`config.mk`:
```
export PLATFORM = asap7
export DESIGN_NAME = sap_loader
export DESIGN_NICKNAME = d
export VERILOG_FILES = /design/src/rtl/sap_pkg.sv /design/src/rtl/sap_checksum.sv /design/src/rtl/sap_loader.sv
export SDC_FILE = /design/constraint.sdc
export NUM_CORES = 1
export LEC_CHECK = 0
export BUFFER_PORTS_ARGS = -buffer_cell BUFx3_ASAP7_75t_R
export CAP_MARGIN = 20
export CORE_UTILIZATION = 48
export CORNER = BC
export DETAILED_ROUTE_END_ITERATION = 8
export PLACE_DENSITY_LB_ADDON = 0.05
export SLEW_MARGIN = 20
export SYNTH_ARGS = -nofsm -noshare
export SYNTH_HDL_FRONTEND = slang
export SYNTH_SLANG_ARGS = --single-unit
```
`constraint.sdc`:
```
# times in ps, capacitances in fF
create_clock -name clk -period 135 [get_ports clk]
set_input_delay 20.25 -clock clk [delete_from_list [all_inputs] [get_ports clk]]
set_output_delay 20.25 -clock clk [all_outputs]
set_load 5 [all_outputs]
```
`src/rtl/sap_pkg.sv`:
```
// Shared definitions for the SAP-1 RAM loader: bus widths and loader states.
// The CHK state exists only when SAP_LOADER_CHECKSUM_EN is defined.
package sap_pkg;

  localparam int ADDR_W = 4;
  localparam int DATA_W = 8;

  typedef enum logic [2:0] {
    IDLE,
    LOAD,
`ifdef SAP_LOADER_CHECKSUM_EN
    CHK,
`endif
    RST,
    RUN
  } loader_state_e;

endpackage : sap_pkg

```
`src/rtl/sap_checksum.sv`:
```
// Running mod-256 sum of the words loaded in a session.
// zero reports whether adding the byte currently on data would bring the
// sum to 0x00, so the checksum byte can be judged in the cycle it arrives.
module sap_checksum
  import sap_pkg::*;
(
  input  logic              clk,
  input  logic              reset,
  input  logic              clear,
  input  logic              add,
  input  logic [DATA_W-1:0] data,
  output logic              zero
);

  logic [DATA_W-1:0] sum_q;
  logic [DATA_W-1:0] sum_next;

  assign sum_next = sum_q + data;
  assign zero     = (sum_next == '0);

  // Accumulate each accepted RAM word; restart at the beginning of a session.
  always_ff @(posedge clk or posedge reset) begin
    if (reset)      sum_q <= '0;
    else if (clear) sum_q <= '0;
    else if (add)   sum_q <= sum_next;
  end

endmodule : sap_checksum

```
`src/rtl/sap_loader.sv`:
```
// Loads a SAP-1 CPU RAM image from a valid/ready byte stream, then holds the
// CPU in reset for RESET_CYCLES cycles and releases it into run mode.
// Optional feature: define SAP_LOADER_CHECKSUM_EN to require a trailing
// checksum byte that makes the mod-256 sum of the image plus itself 0x00.
module sap_loader
  import sap_pkg::*;
#(
  parameter int LOAD_DEPTH   = 16,
  parameter int RESET_CYCLES = 2
) (
  input  logic              clk,
  input  logic              reset,
  input  logic              start,
  input  logic [DATA_W-1:0] in_data,
  input  logic              in_valid,
  output logic              in_ready,
  output logic              program_mode,
  output logic [DATA_W-1:0] program_data,
  output logic [ADDR_W-1:0] program_address,
  output logic              sap_reset,
  output logic              busy,
  output logic              done,
  output logic              err
);

  loader_state_e     state_q, state_d;
  logic [ADDR_W-1:0] cnt_q;
  logic [3:0]        rst_cnt_q;
  logic              handshake;
  logic              load_hs;
  logic              last_word;
  logic              rst_last;
  logic              session_start;

  assign handshake     = in_valid && in_ready;
  assign load_hs       = handshake && (state_q == LOAD);
  assign last_word     = (cnt_q == ADDR_W'(LOAD_DEPTH - 1));
  assign rst_last      = (rst_cnt_q == 4'(RESET_CYCLES - 1));
  assign session_start = start && ((state_q == IDLE) || (state_q == RUN));

`ifdef SAP_LOADER_CHECKSUM_EN
  logic cks_zero;

  sap_checksum u_checksum (
    .clk   (clk),
    .reset (reset),
    .clear (session_start),
    .add   (load_hs),
    .data  (in_data),
    .zero  (cks_zero)
  );
`endif

  // State register; every output that depends only on state follows it
  // combinationally, so an asserted reset shows on the outputs at once.
  // NOTE: sequential state uses non-blocking (<=) so every flop samples the
  // pre-edge values of the others; blocking here would create ordering races.
  always_ff @(posedge clk or posedge reset) begin
    if (reset) state_q <= IDLE;
    else       state_q <= state_d;
  end

  // Next-state decode and state-derived outputs.
  // NOTE: every signal written here gets a default first; a path that left
  // one unassigned would infer a latch.
  always_comb begin
    state_d      = state_q;
    in_ready     = 1'b0;
    program_mode = 1'b0;
    sap_reset    = 1'b1;
    busy         = 1'b0;
    case (state_q)
      IDLE: if (start) state_d = LOAD;
      LOAD: begin
        in_ready = 1'b1;
        busy     = 1'b1;
        if (handshake && last_word) begin
`ifdef SAP_LOADER_CHECKSUM_EN
          state_d = CHK;
`else
          state_d = RST;
`endif
        end
      end
`ifdef SAP_LOADER_CHECKSUM_EN
      CHK: begin
        in_ready = 1'b1;
        busy     = 1'b1;
        if (handshake) state_d = cks_zero ? RST : IDLE;
      end
`endif
      RST: begin
        busy = 1'b1;
        if (rst_last) state_d = RUN;
      end
      RUN: begin
        program_mode = 1'b1;
        sap_reset    = 1'b0;
        if (start) state_d = LOAD;
      end
      default: state_d = IDLE;
    endcase
  end

  // Word counter: cleared at session start, saturates on the last word.
  // NOTE: only control/datapath registers take the async reset; the SAP RAM
  // itself lives outside and is deliberately not cleared.
  always_ff @(posedge clk or posedge reset) begin
    if (reset)                      cnt_q <= '0;
    else if (session_start)         cnt_q <= '0;
    else if (load_hs && !last_word) cnt_q <= cnt_q + ADDR_W'(1);
  end

  // RAM write port registers: capture on each LOAD handshake, hold otherwise.
  always_ff @(posedge clk or posedge reset) begin
    if (reset) begin
      program_data    <= '0;
      program_address <= '0;
    end else if (load_hs) begin
      program_data    <= in_data;
      program_address <= cnt_q;
    end
  end

  // CPU-reset hold counter: runs only while in RST, idles at zero elsewhere.
  always_ff @(posedge clk or posedge reset) begin
    if (reset)               rst_cnt_q <= '0;
    else if (state_q != RST) rst_cnt_q <= '0;
    else                     rst_cnt_q <= rst_cnt_q + 4'd1;
  end

  // done pulses in the first RUN cycle only.
  always_ff @(posedge clk or posedge reset) begin
    if (reset) done <= 1'b0;
    else       done <= (state_d == RUN) && (state_q != RUN);
  end

`ifdef SAP_LOADER_CHECKSUM_EN
  // Sticky checksum failure, cleared when a new session starts.
  always_ff @(posedge clk or posedge reset) begin
    if (reset)                                     err <= 1'b0;
    else if (session_start)                        err <= 1'b0;
    else if (state_q == CHK && handshake && !cks_zero) err <= 1'b1;
  end
`else
  assign err = 1'b0;
`endif

endmodule : sap_loader

```
Word level (Yosys, flattened, before mapping)
Index checks and enable logic that the tools add are counted.
- bits in registers: 24
- bits of input ports: 12
- output and inout bits: 18
- logic and storage cells: 39
- $add $sub $neg: 2
- equality and inequality tests: 8
- muxes and demuxes: 11
- reductions and logical operators: 12
- operator list (operator ; count):
    $mux 4 ; 3
    $eq 3x2->1 const B ; 3
    $mux 3 ; 3
    $pmux 3 s3 ; 1
    $add 4x1->4 const B ; 2
    $logic_and 1x1->1 ; 6
    $ne 3x2->1 const B ; 2
    $eq 4x1->1 const B ; 1
    $eq 4x4->1 const B ; 1
    $mux 1 ; 4
    $reduce_or 2->1 ; 2
    $eq 3x1->1 const B ; 1
    $logic_not 3->1 ; 1
    $reduce_bool 2->1 ; 1
    $logic_not 1->1 ; 1
    $logic_or 1x1->1 ; 1

Logic depth before layout (Yosys ltp)
Gate-level depths: netlist (run 1).
- word-level depth: 8
- gate-level depth with buffers: 7
- gate-level depth less buffers: 4

Worst setup path before layout (run 1)
Ideal clock, no wire load.
- path kind: reg-to-reg
- start: register state_q[1]
- end: register program_data[0]
- setup time: 14.6 ps
- data arrival time: 139.6 ps
- required time: 120.4 ps
- slack: -19.3 ps
- cell stages (with the launch flop): 8
- buffers on the path: 3
- clock period less this slack: 154.3 ps
- cell sequence: DFFASRHQNx1 > BUFx6f > INVx4 > OR3x1 > BUFx6f > BUFx6f > NAND2x1 > OA21x2
- cells in the longest elaborated chain, start to end: 4
- ends and longest elaborated chain (element ; line ; text):
    start, declared ; sap_loader.sv:26 ; loader_state_e state_q, state_d;
    start signal, assigned ; sap_loader.sv:60 ; else state_q <= state_d;
    $eq 3x1->1 * ; sap_loader.sv:36, sap_loader.sv:72 ;
    $mux 1 ; sap_loader.sv:72 ; case (state_q)
    $logic_and 1x1->1 ; sap_loader.sv:35 ; assign handshake = in_valid && in_ready;
    $logic_and 1x1->1 * ; sap_loader.sv:36 ; assign load_hs = handshake && (state_q == LOAD);
    end signal, assigned ; sap_loader.sv:120 ; program_data <= in_data;
    end, declared ; sap_loader.sv:18 ; output logic [DATA_W-1:0] program_data,
Mark *: on every way between the ends. The rest lies on a longest branch, timed or not.
A chain may end at the register's enable or synchronous reset.

Worst setup path after layout (run 1)
- start: register state_q[1]
- end: output port sap_reset
- cells in the longest elaborated chain, start to end: 2
- ends and longest elaborated chain (element ; line ; text):
    $eq 3x2->1 ; sap_loader.sv:72 ;
    $mux 1 ; sap_loader.sv:72 ;
    end, declared ; sap_loader.sv:20 ; output logic sap_reset,
Every way passes these cells.

==> results of run 1 <==
==> path summary, 6_finish.rpt <==
check | start | to | slack (ps) | cells after the start
min | reset | program_data[2] | 2 | 3
min in group clk | in_data[7] | program_data[7] | 8 | 3
max | state_q[1] | sap_reset | -33 | 5
max in group asynchronous | reset | cnt_q[0] | 119 | 3
min reg2reg | program_address[0] | program_address[0] | 49 | 2
max reg2reg | state_q[1] | cnt_q[3] | -31 | 6
==> cells in the final DEF, fill, tap and decap left out <==
cell / Yosys / layout
AND2x2: 3 / 1
INVx1: 21 / 20
AO21x1: 3 / 3
OA211x2: 1 / 1
OR3x2: 0 / 1
AND3x1: 8 / 8
OA21x2: 9 / 9
OAI21x1: 3 / 3
DFFASRHQNx1: 23 / 23
OR3x1: 4 / 3
AOI21x1: 3 / 3
BUFx4f: 0 / 3
NAND2x1: 12 / 3
BUFx6f: 3 / 8
AND2x4: 0 / 2
OR2x2: 2 / 2
NOR2x2: 0 / 1
OR4x1: 2 / 2
INVx2: 0 / 1
TIEHIx1: 1 / 23
AOI22x1: 1 / 1
AND5x2: 0 / 1
TIELOx1: 1 / 1
NAND2x2: 0 / 9
INVx4: 1 / 1
XOR2x2: 2 / 2
XNOR2x2: 1 / 1
BUFx2: 1 / 14
BUFx3: 1 / 52
==> logic make-up (layout without fill, tap and decap cells) <==
logic type	count (synthesis)	after routing	share of synthesized area [%]
AOI/OAI and AO/OA	20	20	13.4
xor gates and xnor gates	3	3	3.01
buffers and inverters	27	99	10.0
DFF	23	23	54.6
other	2	24	0.547
and+or+nand+nor	33	33	18.4
==> cells in the mapped netlist (all sizes together) <==
cell / count
OR3: 4
NAND2: 12
AO21: 3
AND2: 3
OR4: 2
XNOR2: 1
AND5: 1
XOR2: 2
NOR2: 1
OR2: 2
AOI22: 1
TIEHI: 1
OA21: 9
AOI21: 3
TIELO: 1
DFFASRHQN: 23
OA211: 1
OAI21: 3
AND3: 8
INV: 22
BUF: 5
==> final cells by class <==
class | instances | area [sq um]
clock buffers | 4 | 0.292
repair buffers | 73 | 6.79
tie cells | 24 | 1.05
flip-flops and latches | 23 | 8.72
inverters | 22 | 1.02
multi-input cells | 56 | 6.46
fillers | 166 | 6.90
well taps | 42 | 1.22
==> power breakdown <==
| part | internal [mW] | switching, mW |
|---|---|---|
| clock | 0.0398 | 0.0741 |
| sequential | 0.385 | 0.0783 |
| combinational | 0.553 | 0.513 |
==> worst min-delay path: stages <==
cell   delay, ps
BUFx3         10
INVx1          5
BUFx3         27
==> state kept, by name (all words and copies together), names as in the netlist <==
register	flops
cnt_q	4
done	1
program_address	4
program_data	8
rst_cnt_q	4
state_q	2
==> routing by layer <==
layer	vias to the layer above	wire [microns]	track usage (%)
M1	499	-	-
M2	693	115	13.9
M3	83	163	14.6
M4	15	36	2.66
M5	0	16	2.62
M6	0	0	0
M7	-	0	0
==> repair_timing <==
item,4_1_cts,5_1_grt
setup buffers,9,6
gates cloned,2,0
resized for setup,20,11
hold buffers,9,1
setup endpoints to repair,23,32
pin swaps,8,5
endpoints found under the hold margin,9,1
==> through the flow <==
stage / power, mW / util [%] / instance area [sq um] / hold WS (ps)
detailed placement: 1.29 / 66.9 / 21.7 / 29.8
floorplan: 1.04 / - / 17.1 / 15.7
global route: 1.69 / 78.8 / 25.6 / 0.937
global placement: 1.28 / 66.9 / 21.7 / 29.5
finish: 1.64 / 78.8 / 25.6 / 2.12
CTS: 1.55 / 75.1 / 24.4 / 0.222
==> impl_metrics.yaml, run 1 <==
pwr:
  power_density_nw_per_um2: 64300
  p_leak_nw: 14.9
  vdd_ir_drop_max_v: 0.0386
logic_synthesis:
  yosys-top-cells-area: "DFFASRHQNx1 55%, NAND2x1 6.6%, INVx1 5.7%"
  ys_seq_area_share_pct: 54.6
  yosysTopAreaCellShare_pct: 54.6
  synth.largest_area_cell: "DFFASRHQNx1"
  synth_area_per_cell_sq_um: 0.148
  ys_seq_elements: 23
  synth.distinct_cells: 24
  yosysWarnings: 1
  synth_area_sq_um: 16.0
  syn_inst: 108
floorplan:
  die_y_microns: 7.77
  die_w_microns: 7.77
  num_rows: 21
  initial_core_util_pct: 49.2
  core_area_sq_um: 32.5
  io_pins: 30
  die-area_sq_um: 60.4
setup_path:
  slowest_delay_ps: 47
  critPathCaptureType: "output port"
  crit_chain: "BUFx3 > BUFx4f > NOR2x2 > INVx1 > BUFx3"
  slowest_stage: "DFFASRHQNx1"
  cp_top_family: "buffers and inverters"
  critical_path_buf_inv_count: 4
  critPathKind: "flop to output port"
  crit_path_start_kind: "flop"
  cp_max_fo: 3
  cp.arrival_ps: 147
  path_common_cell: "BUFx3"
  required_ps: 115
status:
  status: "finished, violations left"
  violations: "negative setup slack"
cts:
  cts-root-buf: "BUFx2"
  cts_buffer_depth: 2
  cts_buffers: 3
  clk_latency_ps: 35
  cts_sinks: 23
  clk_pin_slew_ps: 27
  cts_tree: "done"
  cts-htree-levels: 1
finish:
  final_layout_size_suffix_gt1_share_pct: 54.0
  area_delta_synth_final_pct: 59.9
  fin_cells: 244
  layout.nets: 215
  num_antenna_cells: 0
route:
  drt-vias-per-instance: 5.29
  drt_iter0_markers: 11
  drtPass1Iterations: 2
  drc: 0
  vias: 1290
  wl_per_cell_microns: 1.36
  drt-total-wl_microns: 332
  ant_nets: 0
grt:
  gr-usage-all-layers_pct: 6.91
  grt_pass1_vias: 1247
  grt_pass1_wl_microns: 531
  gr-total-overflow: 0
  grt_max_degree: 24
sta:
  maxSlewViolCount: 0
  fin_ws_ps: -32.5
  relSlewSlack_pct: 84.4
  hold_viol: 0
  final.period_utilization_pct: 124
  tns_ps: -592
  post-route-min-period_ps: 168
  worst_slew_pin_slew_ps: 49.9
  max_freq_mhz: 5970
  clock_skew_ps: 2.85
  rsz0062_at_grt: "yes"
  finalSetupViolCount: 29
placement:
  pre_cts_slack_ps: -15.8
  dp_hpwl_microns: 218
  placed_cells: 213
  portBuffers: 28
  gp_congestion: 0.475
worst_hold_path:
  hp-class: "primary input to asynchronous set/reset pin"
run:
  cap_violations: 0
Power figures use the tool's default switching activity.
==> inputs of run 2 (changes only) <==
CORE_MARGIN = 1   (was default)
SKIP_CTS_REPAIR_TIMING = 1   (was default)
==> impl_metrics.yaml, run 2 (same netlist as run 1, synthesis figures left out) <==
cts:
  cts_tree: "done"
  clk_latency_ps: 35
  cts_buffer_depth: 2
  cts_buffers: 3
  cts_sinks: 23
  cts-root-buf: "BUFx2"
  cts-htree-levels: 1
  clk_pin_slew_ps: 27
sta:
  clock_skew_ps: 3.25
  max_freq_mhz: 5920
  relSlewSlack_pct: 84.4
  hold_viol: 0
  finalSetupViolCount: 28
  maxSlewViolCount: 0
  worst_slew_pin_slew_ps: 50.0
  post-route-min-period_ps: 169
  tns_ps: -588
  final.period_utilization_pct: 125
  rsz0062_at_grt: "yes"
  fin_ws_ps: -34.0
finish:
  top_register: "program_data"
  fin_util_pct: 78.6
  final_cell_mix: "54 x BUFx3, 23 x DFFASRHQNx1, 23 x TIEHIx1"
  layout_commonest_cell: "BUFx3"
  area_delta_synth_final_pct: 59.7
  layout.nets: 216
  final_layout_size_suffix_gt1_share_pct: 53.7
  num_antenna_cells: 0
  largest_reg_flops: 8
  final_area_sq_um: 25.5
setup_path:
  required_ps: 115
  cp_max_fo: 3
  crit_path_start_kind: "flop"
  critPathCaptureType: "output port"
  cp.arrival_ps: 149
  critPathKind: "flop to output port"
route:
  ant_nets: 0
  drt-total-wl_microns: 335
  drt-vias-per-instance: 5.28
  drc: 0
  drt_iter0_markers: 14
  drtPass1Iterations: 2
  wl_per_cell_microns: 1.37
  vias: 1293
floorplan:
  initial_core_util_pct: 49.2
  die_w_microns: 7.77
  core_area_sq_um: 32.5
  die-area_sq_um: 60.4
  num_rows: 21
  die_y_microns: 7.77
  io_pins: 30
pwr:
  vdd_ir_drop_max_v: 0.0336
  p_leak_nw: 14.9
  finalPower_mw: 1.65
  power_density_nw_per_um2: 64600
grt:
  grt_pass1_wl_microns: 464
  grt_pass1_vias: 1123
  gr-total-overflow: 0
  gr-usage-all-layers_pct: 5.94
  grt_max_degree: 24
placement:
  portBuffers: 28
  dp_hpwl_microns: 218
  dpl_cell_area_sq_um: 21.7
  gp_congestion: 0.475
  pre_cts_slack_ps: -15.8
run:
  cap_violations: 0
status:
  violations: "negative setup slack"
  status: "finished, violations left"
worst_hold_path:
  hp-class: "primary input to asynchronous set/reset pin"
==> run 2: path summary, 6_finish.rpt <==
check | cells after the start | slack [ps] | startpoint | end
hold reg to reg | 2 | 48 | program_data[4] | program_data[4]
max in group asynchronous | 3 | 120 | reset | cnt_q[0]
setup / recovery | 4 | -34 | state_q[0] | busy
min in group clk | 3 | 7 | in_data[7] | program_data[7]
setup reg to reg | 6 | -32 | state_q[1] | cnt_q[3]
hold / removal | 3 | 1 | reset | program_data[1]
==> run 2: stage by stage <==
step | hold slack, ps | cells
floorplan | 15.7 | 130
global placement | 29.5 | 213
detailed placement | 29.8 | 213
CTS | -11.4 | 217
global route | -0.365 | 245
finish | 1.44 | 245
==> run 2: routing by layer <==
layer  share of wire, %  track usage [%]  vias to the layer above  routed length, microns
M7                    0                0                        -                       0
M6                    0                0                        0                       0
M5                  3.3             1.67                        0                      11
M4                   10             2.73                       16                      34
M3                   50             11.9                       87                     168
M2                   36             12.9                      689                     121
M1                    -                -                      501                       -
==> run 2: power by group <==
group / total, mW / switching (mW) / internal (mW) / leakage, nW
logic: 1.07 / 0.507 / 0.565 / 12.1
registers: 0.461 / 0.0756 / 0.385 / 2.68
clock network: 0.114 / 0.0746 / 0.0398 / 0.174
==> run 2: worst max-delay path: stages, from the launching register on <==
cell	delay, ps
DFFASRHQNx1	47
BUFx3	19
XNOR2x2	28
INVx2	6
BUFx6f	13
==> run 2: final cells by class <==
type,instances,area [sq um]
Timing Repair Buffer,74,6.91
Sequential cell,23,8.72
Multi-Input combinational cell,56,6.28
Inverter,22,1.04
Tie cell,24,1.05
Fill cell,162,6.94
Tap cell,42,1.22
Clock buffer,4,0.292
==> inputs of run 3 (changes only) <==
HOLD_SLACK_MARGIN = 3.0   (was default)
==> impl_metrics.yaml, run 3 (same netlist as run 1, synthesis figures left out) <==
worst_hold_path:
  holdPathStages: 3
  hp-class: "primary input to flop"
  hold_end: "program_data[7]"
  hp-start: "in_data[7]"
finish:
  final_cell_mix: "54 x BUFx3, 23 x DFFASRHQNx1, 23 x TIEHIx1"
  layout_commonest_cell: "BUFx3"
  top_register: "program_data"
  area_delta_synth_final_pct: 60.1
  fin_cells: 246
  final_layout_size_suffix_gt1_share_pct: 53.9
  nFillCells: 161
  layout.nets: 217
  largest_reg_flops: 8
  num_antenna_cells: 0
setup_path:
  r2r_start: "state_q[1]"
  cp_max_fo: 3
  critPathCaptureType: "output port"
  critPathKind: "flop to output port"
  cp.arrival_ps: 149
  r2r_setup_slack_ps: -32
  required_ps: 115
  crit_path_start_kind: "flop"
  r2r_cells: 6
  r2r-end: "cnt_q[3]"
sta:
  post-route-min-period_ps: 169
  fin_ws_ps: -34.1
  clock_skew_ps: 3.25
  rsz0062_at_grt: "yes"
  hold_viol: 0
  worst_slew_pin_slew_ps: 49.8
  relSlewSlack_pct: 84.4
  maxSlewViolCount: 0
  max_freq_mhz: 5910
  finalSetupViolCount: 28
  final.period_utilization_pct: 125
placement:
  dp_hpwl_microns: 218
  gp_congestion: 0.475
  pre_cts_slack_ps: -15.8
  placed_cells: 213
  portBuffers: 28
grt:
  grt_pass1_wl_microns: 464
  grt_pass1_vias: 1123
  gr-total-overflow: 0
  gr-usage-all-layers_pct: 5.94
  grt_max_degree: 24
route:
  m2Wirelength_microns: 120
  drt-total-wl_microns: 336
  ant_nets: 0
  maxUsedRoutingLayer: "M5"
  drt_iter0_markers: 8
  m4_wirelength_microns: 35
  wl_per_cell_microns: 1.37
  wl_m3_microns: 168
  drtPass1Iterations: 2
  vias: 1292
  drc: 0
  drt-vias-per-instance: 5.25
cts:
  clk_latency_ps: 35
  cts-root-buf: "BUFx2"
  cts_sinks: 23
  cts-htree-levels: 1
  cts_buffers: 3
  cts_tree: "done"
  clk_pin_slew_ps: 28
  cts_buffer_depth: 2
pwr:
  vdd_ir_drop_max_v: 0.0337
  power_density_nw_per_um2: 64400
  p_leak_nw: 15.0
floorplan:
  num_rows: 21
  core_area_sq_um: 32.5
  initial_core_util_pct: 49.2
  die_w_microns: 7.77
  die_y_microns: 7.77
  die-area_sq_um: 60.4
  io_pins: 30
status:
  status: "finished, violations left"
  violations: "negative setup slack"
run:
  cap_violations: 0
[run 3: cell count changes in the layout (fill, tap and decap cells not counted), sizes merged]
cell	change
BUF	+1
[run 3: power by group]
group / internal (mW) / switching [mW] / leakage (nW)
clock: 0.0398 / 0.0746 / 0.174
sequential: 0.385 / 0.0755 / 2.68
combinational: 0.566 / 0.508 / 12.1
total: 0.991 / 0.658 / 15.0
[run 3: critical path: stages, from the launching register on]
cell and delay [ps]:
DFFASRHQNx1 47, BUFx3 19, XNOR2x2 28, INVx2 6, BUFx6f 13
[run 3: worst max path at each step]
| stage | startpoint | end | slack [ps] |
|---|---|---|---|
| 2_1_floorplan | state_q[1] | program_data[0] | -17 |
| 4_1_cts | state_q[1] | busy | -50 |
| 6_report | state_q[0] | busy | -34 |
| 3_3_place_gp | state_q[1] | cnt_q[3] | -13 |
| 3_5_place_dp | state_q[1] | cnt_q[3] | -16 |
| 5_1_grt | state_q[0] | busy | -40 |
[run 3: cell type report]
type / instances / area [sq um] / share of cell area [%]
Tie cell: 24 / 1.05 / 4.10
Multi-Input combinational cell: 56 / 6.28 / 24.6
Clock buffer: 4 / 0.292 / 1.14
Timing Repair Buffer: 75 / 6.98 / 27.3
Tap cell: 42 / 1.22 / 4.79
Sequential cell: 23 / 8.72 / 34.1
Inverter: 22 / 1.04 / 4.05
[run 3: metal layers]
layer,vias up,track usage [%]
M7,-,0
M6,0,0
M5,0,1.67
M4,16,2.73
M3,83,11.9
M2,690,12.9
M1,503,-
[run 3: per-stage QoR]
stage               power [mW]  hold WS, ps  setup TNS (ps)  instance area (sq um)  util (%)
global placement          1.28         29.5            -147                   21.7      66.9
finish                    1.65         7.40            -599                   25.6      78.8
CTS                       1.40        -11.4            -387                   22.0      67.8
global route              1.70         5.45            -723                   25.6      78.8
detailed placement        1.29         29.8            -190                   21.7      66.9
floorplan                 1.04         15.7            -216                   17.1         -
